==> config.mk <==
export PLATFORM = asap7
export DESIGN_NAME = reg_dump_reader
export DESIGN_NICKNAME = d
export VERILOG_FILES = /design/src/rtl/kgp_risc_pkg.sv /design/src/rtl/reg_dump_reader.sv
export SDC_FILE = /design/constraint.sdc
export NUM_CORES = 1
export LEC_CHECK = 0
export ABC_AREA = 0
export BUFFER_PORTS_ARGS = -buffer_cell BUFx2_ASAP7_75t_R
export CAP_MARGIN = 10
export CORE_ASPECT_RATIO = 1.1
export CORE_MARGIN = 1
export CORE_UTILIZATION = 30
export CORNER = BC
export DETAILED_ROUTE_END_ITERATION = 8
export PLACE_DENSITY = 0.64
export RECOVER_POWER = 100
export SLEW_MARGIN = 20
export SYNTH_ARGS = -nofsm -noshare
export SYNTH_HDL_FRONTEND = slang
export SYNTH_SLANG_ARGS = --single-unit
==> constraint.sdc <==
# times in ps, capacitances in fF
create_clock -name clk -period 250 [get_ports clk]
set_clock_uncertainty 15 [all_clocks]
set_input_delay 12.5 -clock clk [delete_from_list [all_inputs] [get_ports clk]]
set_output_delay 12.5 -clock clk [all_outputs]
set_load 1 [all_outputs]
==> src/rtl/kgp_risc_pkg.sv <==
// Shared KGP-RISC definitions used by the register-dump path.
// Contents: register word width, register-address width, and the
// state encoding of the register-dump reader FSM.
package kgp_risc_pkg;

  localparam int KGP_DATA_W     = 32;
  localparam int KGP_REG_ADDR_W = 5;

  typedef enum logic [1:0] {
    ST_IDLE = 2'd0,
    ST_READ = 2'd1,
    ST_SEND = 2'd2,
    ST_DONE = 2'd3
  } dump_state_e;

endpackage

==> src/rtl/reg_dump_reader.sv <==
// reg_dump_reader: streams a contiguous range of register-file entries
// out over a valid/ready interface, one beat per register.
//
// Ports:
//   clk, rst              clock, synchronous active-high reset
//   start                 dump request (sampled in IDLE only)
//   abort                 cancel a dump in progress
//   first_addr, last_addr inclusive register range, sampled with start
//   rd_addr / rd_data     register-file read port (rd_data combinational)
//   out_valid/out_ready   beat handshake
//   out_data, out_addr    captured register value and its index
//   out_last              beat carries last_addr
//   busy                  high whenever the FSM is not in IDLE
//   done                  one-cycle pulse after a normal completion
//   err                   one-cycle pulse when start carries first > last
module reg_dump_reader
  import kgp_risc_pkg::*;
#(
  parameter int DATA_W = KGP_DATA_W,
  parameter int ADDR_W = KGP_REG_ADDR_W
) (
  input  logic              clk,
  input  logic              rst,
  input  logic              start,
  input  logic              abort,
  input  logic [ADDR_W-1:0] first_addr,
  input  logic [ADDR_W-1:0] last_addr,
  output logic [ADDR_W-1:0] rd_addr,
  input  logic [DATA_W-1:0] rd_data,
  output logic              out_valid,
  input  logic              out_ready,
  output logic [DATA_W-1:0] out_data,
  output logic [ADDR_W-1:0] out_addr,
  output logic              out_last,
  output logic              busy,
  output logic              done,
  output logic              err
);

  dump_state_e       r_state, w_next;

  logic [ADDR_W-1:0] r_cnt,      w_cnt_d;
  logic [ADDR_W-1:0] r_last,     w_last_d;
  logic [DATA_W-1:0] r_out_data, w_out_data_d;
  logic [ADDR_W-1:0] r_out_addr, w_out_addr_d;
  logic              r_out_last, w_out_last_d;
  logic              r_valid,    w_valid_d;
  logic              r_busy,     w_busy_d;
  logic              r_done,     w_done_d;
  logic              r_err,      w_err_d;

  logic              w_range_ok;
  assign w_range_ok = (first_addr <= last_addr);

  // State register
  always_ff @(posedge clk) begin
    if (rst) r_state <= ST_IDLE;
    else     r_state <= w_next;
  end

  // Next-state logic
  always_comb begin
    w_next = r_state;
    unique case (r_state)
      ST_IDLE: if (start && w_range_ok) w_next = ST_READ;
      ST_READ: w_next = abort ? ST_IDLE : ST_SEND;
      ST_SEND: begin
        if (abort)          w_next = ST_IDLE;
        else if (out_ready) w_next = r_out_last ? ST_DONE : ST_READ;
      end
      ST_DONE: w_next = ST_IDLE;
      default: w_next = ST_IDLE;
    endcase
  end

  // Output / datapath next values; every output is registered below.
  // done is raised on leaving DONE so that an abort seen in DONE can
  // still suppress it.
  always_comb begin
    w_cnt_d      = r_cnt;
    w_last_d     = r_last;
    w_out_data_d = r_out_data;
    w_out_addr_d = r_out_addr;
    w_out_last_d = r_out_last;
    w_valid_d    = r_valid;
    w_done_d     = 1'b0;
    w_err_d      = 1'b0;
    w_busy_d     = (w_next != ST_IDLE);
    unique case (r_state)
      ST_IDLE: begin
        if (start) begin
          if (w_range_ok) begin
            w_cnt_d  = first_addr;
            w_last_d = last_addr;
          end else begin
            w_err_d  = 1'b1;
          end
        end
      end
      ST_READ: begin
        if (!abort) begin
          w_out_data_d = rd_data;
          w_out_addr_d = r_cnt;
          w_out_last_d = (r_cnt == r_last);
          w_valid_d    = 1'b1;
        end
      end
      ST_SEND: begin
        if (abort) begin
          w_valid_d = 1'b0;
        end else if (out_ready) begin
          w_valid_d = 1'b0;
          // The last beat never advances the counter, so 31 cannot wrap.
          if (!r_out_last) w_cnt_d = r_cnt + ADDR_W'(1);
        end
      end
      ST_DONE: begin
        if (!abort) w_done_d = 1'b1;
      end
      default: ;
    endcase
  end

  always_ff @(posedge clk) begin
    if (rst) begin
      r_cnt      <= '0;
      r_last     <= '0;
      r_out_data <= '0;
      r_out_addr <= '0;
      r_out_last <= 1'b0;
      r_valid    <= 1'b0;
      r_busy     <= 1'b0;
      r_done     <= 1'b0;
      r_err      <= 1'b0;
    end else begin
      r_cnt      <= w_cnt_d;
      r_last     <= w_last_d;
      r_out_data <= w_out_data_d;
      r_out_addr <= w_out_addr_d;
      r_out_last <= w_out_last_d;
      r_valid    <= w_valid_d;
      r_busy     <= w_busy_d;
      r_done     <= w_done_d;
      r_err      <= w_err_d;
    end
  end

  assign rd_addr   = r_cnt;
  assign out_valid = r_valid;
  assign out_data  = r_out_data;
  assign out_addr  = r_out_addr;
  assign out_last  = r_out_last;
  assign busy      = r_busy;
  assign done      = r_done;
  assign err       = r_err;

endmodule

==> run summary <==
For the post-synthesis instance area, the log shows 35.42 um2. The class of the tightest hold or removal check was input pin to register. The routed wire length was 843 um.

The top metal layer carrying routed signals was M5. In the final design database the tool counted 515 nets. Setup repair after global routing left no endpoint under its margin. The maximum buffer depth of the clock tree was 2; the net switching share of the total power was 23.66%. The share of cells above drive strength 1 is 63.97%, and the distinct cell type count after synthesis is 28.

The post-route setup TNS was 0 ps; the max-cap check violation count was 0. Synthesis produced 280 cells. The post-synthesis to final-layout area growth was 47.43%; the count of antenna diodes in the layout was 0. The core box area was 114.2 um2. TritonCTS built the clock tree.

The first detailed-routing pass took 4 iterations. Data on the critical path is required at its endpoint by 273 ps. The pin count of the biggest net entering global routing is 42, and the total of endpoints with negative setup slack in the final report is 0. Post-CTS timing repair inserted 0 buffers for setup. The wire-length estimate of the detail-placed layout is 558.7 um.

After synthesis, the mean cell area works out to 0.1265 um2. The number of max-slew violations in the final report was 0; the static leakage was 33.61 nW. Detailed routing placed a total of 405 um of wire on M3. Slew at the pin closest to its max-slew limit: 111.3 ps.

The capturing element type of the critical path was a register. In this run the clock root is driven by a BUFx4_ASAP7_75t_R. Once the floorplan was initialized, standard cells occupied 31.02% of the core.

The post-layout minimum cycle time was 226.8 ps; the routed wire length per instance was 1.530 um. The fraction of synthesis flops using an asynchronous set or reset pin was 0%. The flow ran to the end, and the final reports show no timing, DRC or antenna violations.

For the maximum operating frequency, the log shows 4409 MHz. The number of gates resized after CTS was 0. The final count of hold timing violations is 0. Of the available clock period, the critical path in the final layout requires 90.72%. The share of total power in the clock network was 31.7%; the routability congestion estimate was 0.5103. From left edge to right edge, the die measures 12.36 um. In the global route stage, overall resource usage came out at 6.265%.

For the worst setup path, the data arrival time is 250 ps. The worst slew margin relative to its limit is 65.22%. VDD sags by at most 0.006156 V.

The detailed router put a total of 314 um of wire on M2. The row count is 41. The number of hold buffers added after CTS was 100.

The tools report the internal power contribution as 0.5883 mW. The worst setup path is launched from a register. The logs give 44.46% for the fraction of the yosys area taken by sequential cells and 1 for the warning count from the yosys run. The layout has 579 filler cells. The first global-routing pass estimated 1349 um of wire. After global routing the overflow that remains totals 0. In the routed layout, each cell is associated on average with a via count of 5.586. In this run the tool buffered the top-level ports with 93 buffer cells. In the routed design, unresolved DRC markers number 0. The run gives 20.9% as the combinational share of power.

When the netlist entered floorplanning its net count stood at 327. The clock transition at the registers of the reported paths was 22 ps; the switching power summed over all nets was 0.1823 mW. The setup path with the least slack is of type register to register. The run gives 3023 as the number of global-route vias before repair. Power spread over the standard cell area amounts to 14760 nW/um2. The die height was 13.40 um.

The maximum level of the CTS H-tree came out at 2. The number of vias in the routed layout was 3078. The tools report the M4 routed wirelength as 75 um. Most frequently used flop master after synthesis: DFFHQNx1_ASAP7_75t_R. The clock reaches the later pin of the worst-skew pair after 45 ps. The logs give 165.5 um2 for the floorplan die area and 43.67 um2 for the placed standard-cell area.

In this run, synthesis produced a sequential element count of 54. For the post-route standard cell area excluding fillers, the log shows 52.21 um2. The antenna violation net count after detailed routing was 0.

In this run the worst path has a maximum fanout of 13. The detailed router finished its first iteration with 72 violations. The logs give 54 for the total number of clock tree sinks and 94 for the I/O pin count. The number of CTS-inserted buffers is 5, and the sequential share of power is 47.4%.
-- metrics by stage --
stage          cells  hold WS (ps)  power [mW]  utilization (%)  setup WS, ps
2_1_floorplan    280         6.598      0.4652                -         52.60
3_3_place_gp     442         20.77      0.5030            38.25         47.83
3_5_place_dp     442         20.42      0.5037            38.25         45.24
4_1_cts          550        0.2278      0.7763            45.77         34.88
5_1_grt          551         3.111      0.7937            45.73         16.41
6_report         551         3.209      0.7706            45.73         23.20
-- registers in the layout (all words and copies together), names as in the netlist, 2 cells and up --
name	flops
out_addr	5
out_data	32
r_last	5
r_state	2
rd_addr	5
-- cells in the mapped netlist, drive strengths merged (2+ instances only) --
| master | number | share of area, % |
|---|---|---|
| INV | 62 | 7.7 |
| DFFHQN | 54 | 44 |
| OA211 | 43 | 14 |
| OR2 | 33 | 8.2 |
| BUF | 18 | 4.2 |
| NAND2 | 13 | 3.4 |
| OR3 | 7 | 1.8 |
| AO21 | 6 | 1.5 |
| AND3 | 5 | 1.2 |
| AO32 | 5 | 1.6 |
| NOR2 | 5 | 1.2 |
| XNOR2 | 5 | 2.3 |
| AO22 | 4 | 1.5 |
| OA21 | 4 | 1.2 |
| OR4 | 4 | 1.2 |
| AND2 | 3 | 0.74 |
| AOI211 | 2 | 0.99 |
| OA22 | 2 | 0.82 |
| OAI21 | 2 | 0.66 |
-- worst paths after layout --
path                            startpoint   endpoint  slack (ps)  depth (start not counted)
worst max register to register  r_state[1]  r_last[3]          23                          7
worst min register to register   out_valid  out_valid          36                          2
worst max-delay path            r_state[1]  r_last[3]          23                          7
worst min-delay path                 abort  out_valid           3                          5
-- placed cells by master, fill, tap and decap left out --
master                count
OA22x2_ASAP7_75t_R        2
INVx1_ASAP7_75t_R        61
AOI211x1_ASAP7_75t_R      2
BUFx6f_ASAP7_75t_R        1
BUFx2_ASAP7_75t_R       196
AO22x1_ASAP7_75t_R        4
OAI21x1_ASAP7_75t_R       2
DFFHQNx1_ASAP7_75t_R     54
NAND2x1_ASAP7_75t_R      12
XNOR2x2_ASAP7_75t_R       5
BUFx4f_ASAP7_75t_R        1
OA211x2_ASAP7_75t_R      43
AND2x2_ASAP7_75t_R        3
NOR2x1_ASAP7_75t_R        5
OA21x2_ASAP7_75t_R        4
BUFx4_ASAP7_75t_R         5
BUFx12_ASAP7_75t_R        1
AND4x1_ASAP7_75t_R        1
OR3x1_ASAP7_75t_R         6
AOI221x1_ASAP7_75t_R      1
OR3x2_ASAP7_75t_R         1
OR2x2_ASAP7_75t_R        33
AO21x1_ASAP7_75t_R        6
AO32x1_ASAP7_75t_R        5
OAI22x1_ASAP7_75t_R       1
NAND2x2_ASAP7_75t_R       1
BUFx3_ASAP7_75t_R         2
BUFx24_ASAP7_75t_R        1
OR4x1_ASAP7_75t_R         4
AND3x1_ASAP7_75t_R        5
INVx2_ASAP7_75t_R         1
-- final cells by class --
type,count,area [um2],share of cell area [%]
clock buffers,8,1.298,2.485
inverters,62,2.726,5.222
multi-input cells,146,15.44,29.57
well taps,82,2.391,4.580
flip-flops and latches,54,15.75,30.16
repair buffers,199,14.61,27.98
-- logic make-up after synthesis --
family | synth area share [%]
flip-flops | 44.46
XOR/XNOR | 2.264
AO/OA/AOI/OAI | 23.43
buffers and inverters | 11.90
AND/OR/NAND/NOR | 17.95
-- worst max-delay path, stage by stage (launching register included) --
cell,delay (ps)
DFFHQNx1_ASAP7_75t_R,47
INVx1_ASAP7_75t_R,26
OR3x2_ASAP7_75t_R,33
AO21x1_ASAP7_75t_R,25
BUFx3_ASAP7_75t_R,26
NAND2x1_ASAP7_75t_R,11
OA211x2_ASAP7_75t_R,20
BUFx2_ASAP7_75t_R,13
-- power groups by stage --
stage / registers [mW] / logic, mW / clock network [mW]
after floorplan: 0.374 / 0.0908 / 0
after global placement: 0.379 / 0.124 / 0
after detailed placement: 0.379 / 0.125 / 0
after CTS: 0.366 / 0.161 / 0.250
after global routing: 0.367 / 0.169 / 0.258
final: 0.365 / 0.161 / 0.244
-- routing by layer --
| layer | GRT usage [%] | up-vias |
|---|---|---|
| M1 | - | 1291 |
| M2 | 12.17 | 1575 |
| M7 | 0 | - |
| M6 | 0 | 0 |
| M3 | 13.24 | 160 |
| M4 | 2.613 | 52 |
| M5 | 2.511 | 0 |
Note: power is estimated with default switching activity, not from simulation.
